===== config.mk =====
export PLATFORM = ihp-sg13g2
export DESIGN_NAME = fp_divsqrt_iter
export DESIGN_NICKNAME = d
export VERILOG_FILES = /design/src/rtl/fp_divsqrt_iter.sv
export SDC_FILE = /design/constraint.sdc
export NUM_CORES = 1
export LEC_CHECK = 0
export BUFFER_PORTS_ARGS = -buffer_cell sg13g2_buf_2
export CORE_MARGIN = 25
export CORE_UTILIZATION = 35
export CTS_CLUSTER_SIZE = 6
export DETAILED_ROUTE_END_ITERATION = 7
export GPL_ROUTABILITY_DRIVEN = 0
export PLACE_DENSITY = 0.58
export SETUP_SLACK_MARGIN = 0.15
export SLEW_MARGIN = 0
export SYNTH_ARGS = -nofsm -noshare
export SYNTH_HDL_FRONTEND = slang
export SYNTH_SLANG_ARGS = --single-unit
export TNS_END_PERCENT = 20

===== constraint.sdc =====
create_clock -name clk -period 3.3 [get_ports clk]
set_input_delay 0 -clock clk [delete_from_list [all_inputs] [get_ports clk]]
set_output_delay 0 -clock clk [all_outputs]
set_load 0.02 [all_outputs]

===== src/rtl/fp_divsqrt_iter.sv =====
// fp_divsqrt_iter
// Iterative floating-point divide / square-root unit. Radix-2 restoring
// iteration produces one quotient/root bit per cycle, followed by a single
// round-to-nearest-even cycle. Subnormal operands and results flush to zero.
// IEEE special operands bypass the iteration and finish in one cycle.
//
// Ports:
//   clk, reset          clock, asynchronous active-high reset
//   in_valid/in_ready   request handshake (ready only while idle)
//   in_op               0 = divide in_a/in_b, 1 = square root of in_a
//   in_a, in_b          packed operands {sign, exponent, fraction}
//   out_valid/out_ready result handshake; result held until accepted
//   out_result          packed result
//   out_flags           {invalid, div_by_zero, overflow, underflow, inexact}
//
// Build option: FDGA_FP_FLAGS_EN enables the exception flags; without it
// out_flags is tied to zero and the results are unchanged.

module fp_divsqrt_iter #(
    parameter int EXP_W = 8,
    parameter int MAN_W = 23
) (
    input  logic                 clk,
    input  logic                 reset,
    input  logic                 in_valid,
    output logic                 in_ready,
    input  logic                 in_op,
    input  logic [EXP_W+MAN_W:0] in_a,
    input  logic [EXP_W+MAN_W:0] in_b,
    output logic                 out_valid,
    input  logic                 out_ready,
    output logic [EXP_W+MAN_W:0] out_result,
    output logic [4:0]           out_flags
);

    localparam int W  = 1 + EXP_W + MAN_W;
    localparam int N  = MAN_W + 3;
    localparam int SW = MAN_W + 1;
    localparam int RW = N + 3;
    localparam int XW = EXP_W + 2;
    localparam int CW = $clog2(N);

    localparam logic signed [XW-1:0] BIAS     = XW'((1 << (EXP_W - 1)) - 1);
    localparam logic signed [XW-1:0] EXP_ALL1 = XW'((1 << EXP_W) - 1);
    localparam logic [CW-1:0]        LAST     = CW'(N - 1);
    localparam logic [W-1:0]         QNAN     = {1'b0, {EXP_W{1'b1}}, 1'b1, {(MAN_W-1){1'b0}}};

    typedef enum logic [1:0] {IDLE, ITER, ROUND, DONE} state_t;

    state_t state, state_next;

    logic                 op_r;
    logic                 sign_r;
    logic signed [XW-1:0] exp_r;
    logic [SW-1:0]        divisor;
    logic [2*N-1:0]       rad;
    logic [RW-1:0]        rem;
    logic [N-1:0]         q;
    logic [CW-1:0]        count;

    // Operand unpacking; an exponent field of zero is treated as zero.
    logic             a_sign, b_sign;
    logic [EXP_W-1:0] a_exp, b_exp;
    logic [MAN_W-1:0] a_frac, b_frac;
    logic             a_zero, b_zero, a_inf, b_inf, a_nan, b_nan;

    assign {a_sign, a_exp, a_frac} = in_a;
    assign {b_sign, b_exp, b_frac} = in_b;
    assign a_zero = (a_exp == '0);
    assign b_zero = (b_exp == '0);
    assign a_inf  = (&a_exp) && (a_frac == '0);
    assign b_inf  = (&b_exp) && (b_frac == '0);
    assign a_nan  = (&a_exp) && (a_frac != '0);
    assign b_nan  = (&b_exp) && (b_frac != '0);

    logic accept;
    assign accept    = in_valid && in_ready;
    assign in_ready  = (state == IDLE);
    assign out_valid = (state == DONE);

    // Special operands resolve directly to a packed result.
    logic         spec_hit;
    logic [W-1:0] spec_result;
    logic         q_sign;

    assign q_sign = a_sign ^ b_sign;

    always_comb begin
        spec_hit    = 1'b1;
        spec_result = '0;
        if (!in_op) begin
            if (a_nan || b_nan || (a_zero && b_zero) || (a_inf && b_inf))
                spec_result = QNAN;
            else if (a_inf || b_zero)
                spec_result = {q_sign, {EXP_W{1'b1}}, {MAN_W{1'b0}}};
            else if (a_zero || b_inf)
                spec_result = {q_sign, {(W-1){1'b0}}};
            else
                spec_hit = 1'b0;
        end else begin
            if (a_nan)
                spec_result = QNAN;
            else if (a_zero)
                spec_result = {a_sign, {(W-1){1'b0}}};
            else if (a_sign)
                spec_result = QNAN;
            else if (a_inf)
                spec_result = {1'b0, {EXP_W{1'b1}}, {MAN_W{1'b0}}};
            else
                spec_hit = 1'b0;
        end
    end

    // Starting exponent and radicand alignment. An odd unbiased exponent is
    // made even by doubling the radicand so the halving is exact.
    logic [SW-1:0]        a_sig, b_sig;
    logic signed [XW-1:0] div_exp, sq_unb, sq_adj, sq_exp;
    logic                 sq_odd;
    logic [SW:0]          sq_rad;

    assign a_sig   = {1'b1, a_frac};
    assign b_sig   = {1'b1, b_frac};
    assign div_exp = $signed({2'b00, a_exp}) - $signed({2'b00, b_exp}) + BIAS;
    assign sq_unb  = $signed({2'b00, a_exp}) - BIAS;
    assign sq_odd  = sq_unb[0];
    assign sq_adj  = sq_odd ? sq_unb - XW'(1) : sq_unb;
    assign sq_exp  = (sq_adj >>> 1) + BIAS;
    assign sq_rad  = sq_odd ? {a_sig, 1'b0} : {1'b0, a_sig};

    // One restoring step. Division compares the remainder with the divisor
    // and doubles it afterwards; square root brings down two radicand bits
    // and compares with the partial root extended by 01.
    logic [RW-1:0] rem_in, trial, diff, rem_next;
    logic          ge;

    always_comb begin
        rem_in   = op_r ? {rem[RW-3:0], rad[2*N-1:2*N-2]} : rem;
        trial    = op_r ? {1'b0, q, 2'b01} : {{(RW-SW){1'b0}}, divisor};
        ge       = (rem_in >= trial);
        diff     = ge ? rem_in - trial : rem_in;
        rem_next = op_r ? diff : {diff[RW-2:0], 1'b0};
    end

    // Rounding. A quotient below one is normalised by one place, which moves
    // the guard bit down and leaves only the remainder for the sticky bit.
    logic                 norm, guard, sticky, round_up, ovf, unf;
    logic [MAN_W-1:0]     r_frac;
    logic [MAN_W:0]       frac_sum;
    logic signed [XW-1:0] r_exp, fin_exp;
    logic [W-1:0]         rnd_result;

    always_comb begin
        norm     = q[N-1];
        r_frac   = norm ? q[N-2:2] : q[N-3:1];
        guard    = norm ? q[1] : q[0];
        sticky   = (norm && q[0]) || (rem != '0);
        r_exp    = norm ? exp_r : exp_r - XW'(1);
        round_up = guard && (sticky || r_frac[0]);
        frac_sum = {1'b0, r_frac} + {{MAN_W{1'b0}}, round_up};
        fin_exp  = r_exp + {{(XW-1){1'b0}}, frac_sum[MAN_W]};
        ovf      = (fin_exp >= EXP_ALL1);
        unf      = fin_exp[XW-1] || (fin_exp == '0);
        if (ovf)
            rnd_result = {sign_r, {EXP_W{1'b1}}, {MAN_W{1'b0}}};
        else if (unf)
            rnd_result = {sign_r, {(W-1){1'b0}}};
        else
            rnd_result = {sign_r, fin_exp[EXP_W-1:0], frac_sum[MAN_W-1:0]};
    end

    // State register.
    always_ff @(posedge clk or posedge reset) begin
        if (reset)
            state <= IDLE;
        else
            state <= state_next;
    end

    // Next-state logic.
    always_comb begin
        state_next = state;
        case (state)
            IDLE:  if (accept) state_next = spec_hit ? DONE : ITER;
            ITER:  if (count == LAST) state_next = ROUND;
            ROUND: state_next = DONE;
            DONE:  if (out_ready) state_next = IDLE;
            default: state_next = IDLE;
        endcase
    end

    // Datapath registers.
    always_ff @(posedge clk or posedge reset) begin
        if (reset) begin
            op_r       <= 1'b0;
            sign_r     <= 1'b0;
            exp_r      <= '0;
            divisor    <= '0;
            rad        <= '0;
            rem        <= '0;
            q          <= '0;
            count      <= '0;
            out_result <= '0;
        end else begin
            case (state)
                IDLE: begin
                    if (accept) begin
                        op_r    <= in_op;
                        sign_r  <= in_op ? 1'b0 : q_sign;
                        exp_r   <= in_op ? sq_exp : div_exp;
                        divisor <= b_sig;
                        rad     <= {sq_rad, {(MAN_W+4){1'b0}}};
                        rem     <= in_op ? '0 : {{(RW-SW){1'b0}}, a_sig};
                        q       <= '0;
                        count   <= '0;
                        if (spec_hit)
                            out_result <= spec_result;
                    end
                end
                ITER: begin
                    rem   <= rem_next;
                    q     <= {q[N-2:0], ge};
                    rad   <= {rad[2*N-3:0], 2'b00};
                    count <= (count == LAST) ? '0 : count + CW'(1);
                end
                ROUND: out_result <= rnd_result;
                default: ;
            endcase
        end
    end

`ifdef FDGA_FP_FLAGS_EN
    logic [4:0] spec_flags, rnd_flags, flags_q;
    logic       div_invalid, sqrt_invalid, div_zero;

    assign div_invalid  = !in_op && !(a_nan || b_nan) &&
                          ((a_zero && b_zero) || (a_inf && b_inf));
    assign sqrt_invalid = in_op && !a_nan && !a_zero && a_sign;
    assign div_zero     = !in_op && !(a_nan || b_nan) && !a_inf && !a_zero && b_zero;
    assign spec_flags   = {div_invalid || sqrt_invalid, div_zero, 3'b000};
    assign rnd_flags    = ovf ? 5'b00101 :
                          unf ? 5'b00011 : {4'b0000, guard || sticky};

    // Flags are registered alongside the result they describe.
    always_ff @(posedge clk or posedge reset) begin
        if (reset)
            flags_q <= '0;
        else if (accept && spec_hit)
            flags_q <= spec_flags;
        else if (state == ROUND)
            flags_q <= rnd_flags;
    end

    assign out_flags = flags_q;
`else
    assign out_flags = 5'b00000;
`endif

endmodule

==> results of run 1 <==
## worst paths after layout
check	slack (ps)	end	cells past startpoint	startpoint
max in group asynchronous	2390	rem[8]$_DFFE_PP0P_	5	reset
worst max-delay path	390	rem[1]$_DFFE_PP0P_	16	op_r$_DFFE_PP0P_
worst min-delay path	20	exp_r[1]$_DFFE_PP0P_	5	in_a[25]
min in group asynchronous	30	out_result[15]$_DFFE_PP0P_	2	reset
worst max register to register	390	rem[1]$_DFFE_PP0P_	16	op_r$_DFFE_PP0P_
worst min register to register	280	out_result[13]$_DFFE_PP0P_	2	out_result[13]$_DFFE_PP0P_
## layer usage
metal   vias up  wire [um]  GRT usage, %
Metal1     6033          -             -
Metal2     5675      28700          17.9
Metal3      362      25300          12.1
Metal4        4       2320         0.258
Metal5        -         51             0
## state kept, by name (all words and copies together), names as in the netlist
name,flops
divisor,24
rad,25
rem,29
count,5
state,2
out_result,32
exp_r,10
op_r,1
q,26
sign_r,1
## worst max-delay path, cell delays in order, from the launching register on
cell and delay, ps:
dfrbpq_1 270, buf_1 220, buf_1 210, o21ai_1 140, a221oi_1 230, and4_1 230, a22oi_1 140, o21ai_1 200
nand3_1 230, a21oi_2 140, buf_1 190, buf_1 130, buf_1 130, nand2_1 80, a21oi_1 90, a221oi_1 70
a21oi_1 100
## Yosys cell counts (8+ instances only)
cell and instances:
dfrbpq_1 155, nand2_1 148, o21ai_1 137, buf_1 100, a22oi_1 92, nor2_1 88
a21oi_1 87, mux2_1 85, inv_1 81, xnor2_1 79, nand2b_1 59, nor2b_1 57
buf_8 48, nand3_1 47, buf_2 40, a21o_1 36, xor2_1 35, a221oi_1 34
and2_1 34, nor3_1 31, nor4_1 29, buf_4 24, nand4_1 22, mux2_2 21
nand3b_1 13, or2_1 12, and3_1 9, a21oi_2 8
## timing repair
item | in CTS | in global routing
hold buffers | 50 | 0
endpoints found under the setup margin | 0 | 18
hold endpoints to repair | 73 | 0
setup buffers | 0 | 7
## power breakdown
| part | total, W | internal (W) | switching [W] |
|---|---|---|---|
| sequential | 0.00438 | 0.00376 | 0.000616 |
| combinational | 0.00707 | 0.00311 | 0.00396 |
| clock | 0.00214 | 0.00144 | 0.000698 |
## cell type report
type | count | area [um^2] | share of cell area, %
timing repair buffer | 313 | 2920 | 11.5
inverter | 84 | 463 | 1.82
tie | 5 | 36.3 | 0.143
sequential | 155 | 7590 | 29.9
multi-input combinational | 1191 | 12800 | 50.5
clock buffer | 49 | 1500 | 5.93
clock inverter | 5 | 27.2 | 0.107
## metrics by stage
| step | cell area, um^2 | setup WS [ps] | power (W) | instances |
|---|---|---|---|---|
| finish | 25400 | 387 | 0.0136 | 1802 |
| global placement | 23000 | 432 | 0.0113 | 1691 |
| detailed placement | 23000 | 317 | 0.0113 | 1691 |
| CTS | 25300 | 283 | 0.0136 | 1795 |
| global route | 25400 | 113 | 0.0145 | 1802 |
| floorplan | 23800 | 453 | 0.0105 | 1653 |
## kinds of logic (layout without fill, tap and decap cells)
logic type | after synthesis | after routing | share of synthesized area (%)
AND/OR/NAND/NOR | 576 | 576 | 21.4
other | 1 | 5 | 0.0306
multiplexers | 106 | 106 | 8.27
XOR/XNOR | 114 | 114 | 6.98
flip-flops | 155 | 155 | 32.0
buffers and inverters | 302 | 451 | 13.9
AO/OA/AOI/OAI | 395 | 395 | 17.3
==> out/summary.txt, run 1 <==
GLOBAL ROUTE
--------------------------------------------------------------------------------------------------
Tot GR Track Use                                                                             7.43%
Initial antenna violation count                                                                  0
Pin count of the biggest net entering global routing                                            17
Via count of the first global-routing pass                                                   12.1k
First-pass GRT wire length                                                                85700 um
Gr ovfl total                                                                                    0

STA
--------------------------------------------------------------------------------------------------
Remaining max-slew budget at the tightest pin                                                83.0%
F_max                                                                                      343 MHz
Number of max-slew violations in the final report                                                0
Pins over their fanout limit                                                                     1
Skew final                                                                                 10.2 ps
Final critical delay including setup and external delays                                   2910 ps
Tightest Pin Transition                                                                     426 ps
Setup violations, final                                                                          0
RSZ-0062 raised after global routing                                                          true
Fin crit share                                                                               88.3%
Worst hold margin                                                                          19.7 ps
Total Negative Setup Slacks                                                                   0 ps
Number of hold-slack violations in the final timing report                                       0

WORST SETUP PATH
--------------------------------------------------------------------------------------------------
WP data arrival                                                                            3160 ps
Crit path kind                                                                        register to register
Largest fanout on the critical path                                                              8
Kind of capture point of the worst setup path                                             register
Endpoint required time on the critical path                                                3550 ps
Critical Path Start Type                                                                  register

CLOCK NETWORK
--------------------------------------------------------------------------------------------------
CTS sink cnt                                                                                   155
Clock Tree Root                                                                              buf_8
TritonCTS clock tree                                                                          done
Number of CTS-inserted buffers                                                                  49
Clock tree buffer depth                                                                          3
Clock latency at the later pin of the worst-skew pair                                       370 ps
Clock transition time at the flip-flop clock pins of the worst setup and hold paths          30 ps
Cells resized by post-CTS repair                                                                 0
Clock H-tree levels                                                                              5

ROUTE
--------------------------------------------------------------------------------------------------
ANT nets after route                                                                             0
Number of vias in the routed layout                                                          12.1k
Average wire per standard cell                                                             31.3 um
Post-detailed-route via-to-cell ratio                                                         6.70
DRC viols                                                                                        0
Iter 0 DRT Violations                                                                          650
Number of iterations in the first detailed-routing pass                                          5
Total wire length                                                                         56400 um

SYNTHESIS
--------------------------------------------------------------------------------------------------
Library cell with the largest summed area after synthesis                                 dfrbpq_1
Most area-consuming cells after synthesis                                             dfrbpq_1, mux2_1, o21ai_1
Number of distinct library cells after synthesis                                                41
Mapped Avg Cell Area                                                                     14.4 um^2
Post-synth top area share                                                                    32.0%
Post-synthesis instance area                                                           0.0237 mm^2
Flops & latches, synth                                                                         155
Most common flop cell mapped by yosys                                                     dfrbpq_1
Yosys warnings                                                                                   1
Proportion of synthesized chip area in sequential cells                                      32.0%
Synthesized instance count                                                                    1649

FINAL LAYOUT
--------------------------------------------------------------------------------------------------
Final cell utilization of the core                                                           38.0%
Diode insertion count for antenna repair                                                         0
Post-layout nets                                                                              1868
Share of post-route cells with drive strength above 1                                        11.4%
Synth-to-Final Area Change                                                                   6.91%
Final-layout fill cell count                                                                  4316
Commonest non-fill, non-tap cells in the layout                                       dfrbpq_1, buf_1, nand2_1

DIE
--------------------------------------------------------------------------------------------------
Starting density of the core                                                                 35.5%
Tap cell count                                                                                   0
Die Footprint                                                                          0.0963 mm^2
Floorplan Core Area                                                                    0.0667 mm^2
Die width                                                                                   310 um
Rows                                                                                            68
Io pins                                                                                        108
Die H                                                                                       310 um

POWER
--------------------------------------------------------------------------------------------------
Power density over the cells                                                           536 mW/mm^2
Static leakage                                                                             2720 nW
Peak VDD IR                                                                                17.7 mV

PLACE
--------------------------------------------------------------------------------------------------
Port buffer count                                                                              102
DP Wirelength                                                                             44800 um

OUTCOME
--------------------------------------------------------------------------------------------------
Outcome                                                                               finished with violations
Violations in the final reports                                                       max-fanout violations

RUN
--------------------------------------------------------------------------------------------------
Number of max-capacitance violations reported                                                    0

WORST HOLD PATH
--------------------------------------------------------------------------------------------------
Hold Path Class                                                                       primary input to register

Power figures use the tool's default switching activity.
==> run 2: changes to the inputs <==
--- a/config.mk
+++ b/config.mk
@@ -11,7 +11,7 @@
 export CTS_CLUSTER_SIZE = 6
 export DETAILED_ROUTE_END_ITERATION = 7
 export GPL_ROUTABILITY_DRIVEN = 0
-export PLACE_DENSITY = 0.58
+export PLACE_DENSITY = 0.49
 export SETUP_SLACK_MARGIN = 0.15
 export SLEW_MARGIN = 0
 export SYNTH_ARGS = -nofsm -noshare
==> run 2 against run 1 <==
Effect of this change:
- the flow still finishes with violations (max-fanout violations)
- setup slack improved by 8.8 ps
- sequential power about the same
- non-clock buffer count unchanged
- clock skew increased by 1.1 ps
- combinational power about the same
- global-route usage about the same
- total power decreased by 0.19%
- final cell count unchanged
- sequential share of layout area about the same
- via count decreased by 2.2%
- design area about the same
==> out/summary.txt, run 2 (synthesis results as in run 1) <==
FINAL LAYOUT
--------------------------------------------------------------------------------------------------
Share of post-route cells with drive strength above 1                                        11.4%
Synth-to-Final Area Change                                                                   7.00%
Final cell utilization of the core                                                           38.0%
Flip-flop count of the largest register, all copies and words added                             32
Post-layout nets                                                                              1868
Most frequent standard cell in the layout excluding fill and tap cells                    dfrbpq_1
Leading registers by flop count                                                       out_result: 32 flops, rem: 29 flops, q: 26 flops
Commonest non-fill, non-tap cells in the layout                                       dfrbpq_1, buf_1, nand2_1
Diode insertion count for antenna repair                                                         0
Largest Register                                                                        out_result

STA
--------------------------------------------------------------------------------------------------
Setup violations, final                                                                          0
Tightest Pin Transition                                                                     475 ps
Number of max-slew violations in the final report                                                0
Pins over their fanout limit                                                                     1
Fin crit share                                                                               88.0%
RSZ-0062 raised after global routing                                                         false
Skew final                                                                                 11.3 ps
Number of hold-slack violations in the final timing report                                       0
Setup slack of the critical path after layout                                               395 ps
F_max                                                                                      344 MHz
Final critical delay including setup and external delays                                   2900 ps
Total Negative Setup Slacks                                                                   0 ps
Remaining max-slew budget at the tightest pin                                                81.0%

ROUTE
--------------------------------------------------------------------------------------------------
Total wire length                                                                         56300 um
Detailed-routed wire length on Metal3                                                     23900 um
ANT nets after route                                                                             0
Iter 0 DRT Violations                                                                          587
DRC viols                                                                                        0
Routed Metal2 length                                                                      30700 um
Metal4 routed wirelength                                                                   1730 um
Number of iterations in the first detailed-routing pass                                          5
Number of vias in the routed layout                                                          11.8k
Post-detailed-route via-to-cell ratio                                                         6.55
Average wire per standard cell                                                             31.2 um

WORST SETUP PATH
--------------------------------------------------------------------------------------------------
WP data arrival                                                                            3150 ps
Endpoint required time on the critical path                                                3540 ps
Critical Path Start Type                                                                  register
Kind of capture point of the worst setup path                                             register
Crit path kind                                                                        register to register
Largest fanout on the critical path                                                              8

PLACE
--------------------------------------------------------------------------------------------------
DP Wirelength                                                                             44700 um
Port buffer count                                                                              102
Post-place setup slack                                                                      439 ps

GLOBAL ROUTE
--------------------------------------------------------------------------------------------------
First-pass GRT wire length                                                                84800 um
Tot GR Track Use                                                                             7.44%
Gr ovfl total                                                                                    0
Initial antenna violation count                                                                  0
Pin count of the biggest net entering global routing                                            17
Via count of the first global-routing pass                                                   12.0k

CLOCK NETWORK
--------------------------------------------------------------------------------------------------
Clock latency at the later pin of the worst-skew pair                                       380 ps
CTS sink cnt                                                                                   155
Clock transition time at the flip-flop clock pins of the worst setup and hold paths          30 ps
Cells resized by post-CTS repair                                                                 0
TritonCTS clock tree                                                                          done
Clock Tree Root                                                                              buf_8
Number of CTS-inserted buffers                                                                  49
Clock tree buffer depth                                                                          3
Clock H-tree levels                                                                              5

POWER
--------------------------------------------------------------------------------------------------
Static leakage                                                                             2720 nW
Power density over the cells                                                           534 mW/mm^2
Peak VDD IR                                                                                16.2 mV

DIE
--------------------------------------------------------------------------------------------------
Die H                                                                                       310 um
Tap cell count                                                                                   0
Io pins                                                                                        108
Starting density of the core                                                                 35.5%
Die width                                                                                   310 um
Die Footprint                                                                          0.0963 mm^2
Rows                                                                                            68
Floorplan Core Area                                                                    0.0667 mm^2

OUTCOME
--------------------------------------------------------------------------------------------------
Violations in the final reports                                                       max-fanout violations
Outcome                                                                               finished with violations

RUN
--------------------------------------------------------------------------------------------------
Number of max-capacitance violations reported                                                    0

WORST HOLD PATH
--------------------------------------------------------------------------------------------------
Hold Path Class                                                                       primary input to register

## run 2: cell count changes in the layout (fill, tap and decap cells not counted), sizes merged
cell,delta
buf,-2
dlygate4sd3,+2
## run 2: worst paths after layout
| path | slack, ps | endpoint | cells after the start | startpoint |
|---|---|---|---|---|
| max in group asynchronous | 2280 | out_result[3]$_DFFE_PP0P_ | 6 | reset |
| worst min-delay path | 20 | exp_r[2]$_DFFE_PP0P_ | 5 | in_op |
| worst max-delay path | 400 | rem[21]$_DFFE_PP0P_ | 15 | op_r$_DFFE_PP0P_ |
| min in group asynchronous | 250 | out_result[28]$_DFFE_PP0P_ | 3 | reset |
| worst min register to register | 280 | out_result[13]$_DFFE_PP0P_ | 2 | out_result[13]$_DFFE_PP0P_ |
| worst max register to register | 400 | rem[21]$_DFFE_PP0P_ | 15 | op_r$_DFFE_PP0P_ |
## run 2: layout make-up
cell class | count | area (um^2)
Fill cell | 4309 | 41400
Multi-Input combinational cell | 1191 | 12800
Sequential cell | 155 | 7590
Timing Repair Buffer | 313 | 2940
Clock buffer | 49 | 1500
Inverter | 84 | 463
Tie cell | 5 | 36.3
Clock inverter | 5 | 27.2
## run 2: worst max-delay path: stages (launching register included)
cell and delay (ps):
dfrbpq_1 290, buf_2 190, buf_1 180, mux2_2 250
xor2_1 110, nor3_1 120, and4_1 170, a22oi_1 150
o21ai_1 170, nand3_1 220, a21oi_2 210, buf_1 190
nand2_1 120, xnor2_1 120, a221oi_1 190, a22oi_1 90
## run 2: what timing repair did
item,in CTS,in global routing
endpoints found under the setup margin,0,0
endpoints found under the hold margin,73,1
hold buffers,51,1
setup buffers,0,0
## run 2: report_power, final
group	internal (W)	switching, W	total [W]
combinational	0.00312	0.00394	0.00706
clock	0.00144	0.000698	0.00214
sequential	0.00376	0.000604	0.00436
total	0.00832	0.00524	0.0136
## run 2: routing by layer
metal / vias up / share of wire [%] / GRT usage (%)
Metal5: - / 0.0036 / 0
Metal4: 2 / 3.1 / 0.0524
Metal3: 270 / 42 / 11.5
Metal2: 5506 / 55 / 19.0
Metal1: 6027 / - / -
## run 2: through the flow
step	power (W)	cell area (um^2)	hold WS (ps)	std cells
after global routing	0.0145	25400	7.37	1802
after detailed placement	0.0114	23000	205	1696
after CTS	0.0136	25400	2.95	1801
after global placement	0.0113	23000	202	1696
final	0.0136	25400	15.4	1802
after floorplan	0.0105	23800	95.6	1653
==> run 3: changes to the inputs <==
--- a/config.mk
+++ b/config.mk
@@ -6,12 +6,13 @@
 export NUM_CORES = 1
 export LEC_CHECK = 0
 export BUFFER_PORTS_ARGS = -buffer_cell sg13g2_buf_2
+export CORE_ASPECT_RATIO = 0.6
 export CORE_MARGIN = 25
 export CORE_UTILIZATION = 35
 export CTS_CLUSTER_SIZE = 6
 export DETAILED_ROUTE_END_ITERATION = 7
 export GPL_ROUTABILITY_DRIVEN = 0
-export PLACE_DENSITY = 0.49
+export PLACE_DENSITY = 0.59
 export SETUP_SLACK_MARGIN = 0.15
 export SLEW_MARGIN = 0
 export SYNTH_ARGS = -nofsm -noshare
==> run 3 against run 2 <==
Effect of this change:
- the run still ends with max-fanout violations unresolved
- register-to-register slack worse by 110 ps
- core utilization up 1.4 points
- global-route usage about the same
- sequential power about the same
- via count down 0.35%
- routed wire length down 1.0%
- sequential share of layout area down 0.74 points
- die area up 0.89%
- fmax down 3.5%
- sequential cell count unchanged
- highest routed layer unchanged
==> out/summary.txt, run 3 (synthesis results as in run 1) <==
CLOCK NETWORK
--------------------------------------------------------------------------------------------------
CTS sink cnt                                                                                   155
Clock H-tree levels                                                                              5
TritonCTS clock tree                                                                          done
Clock tree buffer depth                                                                          3
Clock Tree Root                                                                             buf_16
Clock transition time at the flip-flop clock pins of the worst setup and hold paths          20 ps
Clock latency at the later pin of the worst-skew pair                                       310 ps
Number of CTS-inserted buffers                                                                  49

FINAL LAYOUT
--------------------------------------------------------------------------------------------------
Share of post-route cells with drive strength above 1                                        11.3%
Synth-to-Final Area Change                                                                   9.70%
Flip-flop count of the largest register, all copies and words added                             32
Diode insertion count for antenna repair                                                         0
Most frequent standard cell in the layout excluding fill and tap cells                       buf_1
Commonest non-fill, non-tap cells in the layout                                       buf_1, dfrbpq_1, nand2_1
Final-layout fill cell count                                                                  4176
Post-layout nets                                                                              1866
Final cell count without fillers                                                              1800
Leading registers by flop count                                                       out_result: 32 flops, rem: 29 flops, q: 26 flops
Largest Register                                                                        out_result

ROUTE
--------------------------------------------------------------------------------------------------
Average wire per standard cell                                                             30.9 um
Total wire length                                                                         55700 um
ANT nets after route                                                                             0
Post-detailed-route via-to-cell ratio                                                         6.54
DRC viols                                                                                        0
Number of iterations in the first detailed-routing pass                                          4
Iter 0 DRT Violations                                                                          594
Number of vias in the routed layout                                                          11.8k

GLOBAL ROUTE
--------------------------------------------------------------------------------------------------
Gr ovfl total                                                                                    0
Tot GR Track Use                                                                             7.41%
Via count of the first global-routing pass                                                   12.3k
First-pass GRT wire length                                                                84300 um
Pin count of the biggest net entering global routing                                            17
Initial antenna violation count                                                                  0

STA
--------------------------------------------------------------------------------------------------
Final critical delay including setup and external delays                                   3010 ps
Remaining max-slew budget at the tightest pin                                                81.9%
Tightest Pin Transition                                                                     453 ps
Number of max-slew violations in the final report                                                0
Total Negative Setup Slacks                                                                   0 ps
RSZ-0062 raised after global routing                                                          true
Fin crit share                                                                               91.2%
F_max                                                                                      332 MHz
Pins over their fanout limit                                                                     1
Skew final                                                                                 23.6 ps
Setup violations, final                                                                          0
Number of hold-slack violations in the final timing report                                       0

WORST SETUP PATH
--------------------------------------------------------------------------------------------------
Delay of the slowest cell on the worst path                                                 290 ps
Kind of capture point of the worst setup path                                             register
Critical path depth in cells                                                                    15
Endpoint required time on the critical path                                                3480 ps
Crit path kind                                                                        register to register
Family of cells with the greatest summed delay on the critical path                   compound AO/OA/AOI/OAI gates
Cell count of the worst reg-to-reg path                                                         15
Largest fanout on the critical path                                                              8
Critical Path Start Type                                                                  register
Critical path cell sequence                                                           buf_1 -> buf_1 -> mux2_2 -> nor2b_2 -> a22oi_1 -> o21ai_1 -> a21oi_2 -> nand3b_1 -> a221oi_1 -> a21o_2 -> buf_1 -> nor2_2 -> xor2_1 -> a221oi_1 -> a22oi_1
WP data arrival                                                                            3190 ps
Master of the slowest instance on the critical path                                       a221oi_1
Combined buffer and inverter count along the critical path                                       3
CP most frequent cell                                                                        buf_1

POWER
--------------------------------------------------------------------------------------------------
Static leakage                                                                             2650 nW
Total power                                                                               0.0144 W
Power density over the cells                                                           554 mW/mm^2
Peak VDD IR                                                                                11.3 mV

WORST HOLD PATH
--------------------------------------------------------------------------------------------------
Hold path cells                                                                                  3
Hold Path Class                                                                       primary input to register

DIE
--------------------------------------------------------------------------------------------------
Die Footprint                                                                          0.0972 mm^2
Tap cell count                                                                                   0
Rows                                                                                            52
Starting density of the core                                                                 36.0%
Die H                                                                                       252 um
Die width                                                                                   386 um
Floorplan Core Area                                                                    0.0659 mm^2
Io pins                                                                                        108

OUTCOME
--------------------------------------------------------------------------------------------------
Violations in the final reports                                                       max-fanout violations
Outcome                                                                               finished with violations

PLACE
--------------------------------------------------------------------------------------------------
DP Wirelength                                                                             44700 um
Placed instance count                                                                         1700
Port buffer count                                                                              102

RUN
--------------------------------------------------------------------------------------------------
Number of max-capacitance violations reported                                                    0

run 3: cell count changes in the layout (fill, tap and decap cells not counted):
cell	previous run	this run
buf_16	16	49
buf_1	152	161
buf_8	33	1
dlygate4sd3_1	52	44
buf_2	109	105
run 3: metrics by stage:
| stage | util, % | area, um^2 | hold WS (ps) | setup WS, ps |
|---|---|---|---|---|
| 6_report | 39.5 | 26000 | 22.4 | 290 |
| 5_1_grt | 39.5 | 26000 | 1.91 | 144 |
| 4_1_cts | 39.3 | 25900 | 3.33 | 324 |
| 3_5_place_dp | 34.9 | 23000 | 201 | 338 |
| 3_3_place_gp | 34.9 | 23000 | 201 | 410 |
| 2_1_floorplan | - | 23800 | 95.6 | 453 |
run 3: final timing paths:
path / start / to / slack (ps)
min in group asynchronous: reset / rem[26]$_DFFE_PP0P_ / 140
min: in_a[17] / rem[17]$_DFFE_PP0P_ / 20
max: op_r$_DFFE_PP0P_ / rem[7]$_DFFE_PP0P_ / 290
min reg2reg: out_result[31]$_DFFE_PP0P_ / out_result[31]$_DFFE_PP0P_ / 280
max in group asynchronous: reset / out_result[4]$_DFFE_PP0P_ / 2250
max reg2reg: op_r$_DFFE_PP0P_ / rem[7]$_DFFE_PP0P_ / 290
run 3: worst min-delay path, stage by stage:
cell and delay, ps:
buf_2 80, a221oi_1 120, o21ai_1 70
run 3: what timing repair did:
| action | in CTS | in global routing |
|---|---|---|
| hold endpoints to repair | 41 | 7 |
| gates resized for setup | 0 | 1 |
| endpoints found under the setup margin | 0 | 14 |
| setup buffers | 0 | 2 |
| hold buffers | 38 | 6 |
run 3: power by group:
group / internal, W / switching [W]
registers: 0.00376 / 0.000588
logic: 0.00312 / 0.00400
clock network: 0.00215 / 0.000804
run 3: area by class of cell:
class                           instances  area (um^2)  area share [%]
Multi-Input combinational cell       1191        12800            49.3
Tie cell                                5         36.3           0.139
Inverter                               84          463            1.78
Sequential cell                       155         7590            29.2
Timing Repair Buffer                  311         2860            11.0
Clock buffer                           49         2220            8.54
Clock inverter                          5         27.2           0.105
run 3: per-layer routing:
layer   GRT usage, %  wire length [um]  vias up
Metal1             -                 -     6026
Metal4         0.141              1420        4
Metal5             0                36        -
Metal3          13.6             27800      253
Metal2          16.1             26400     5481
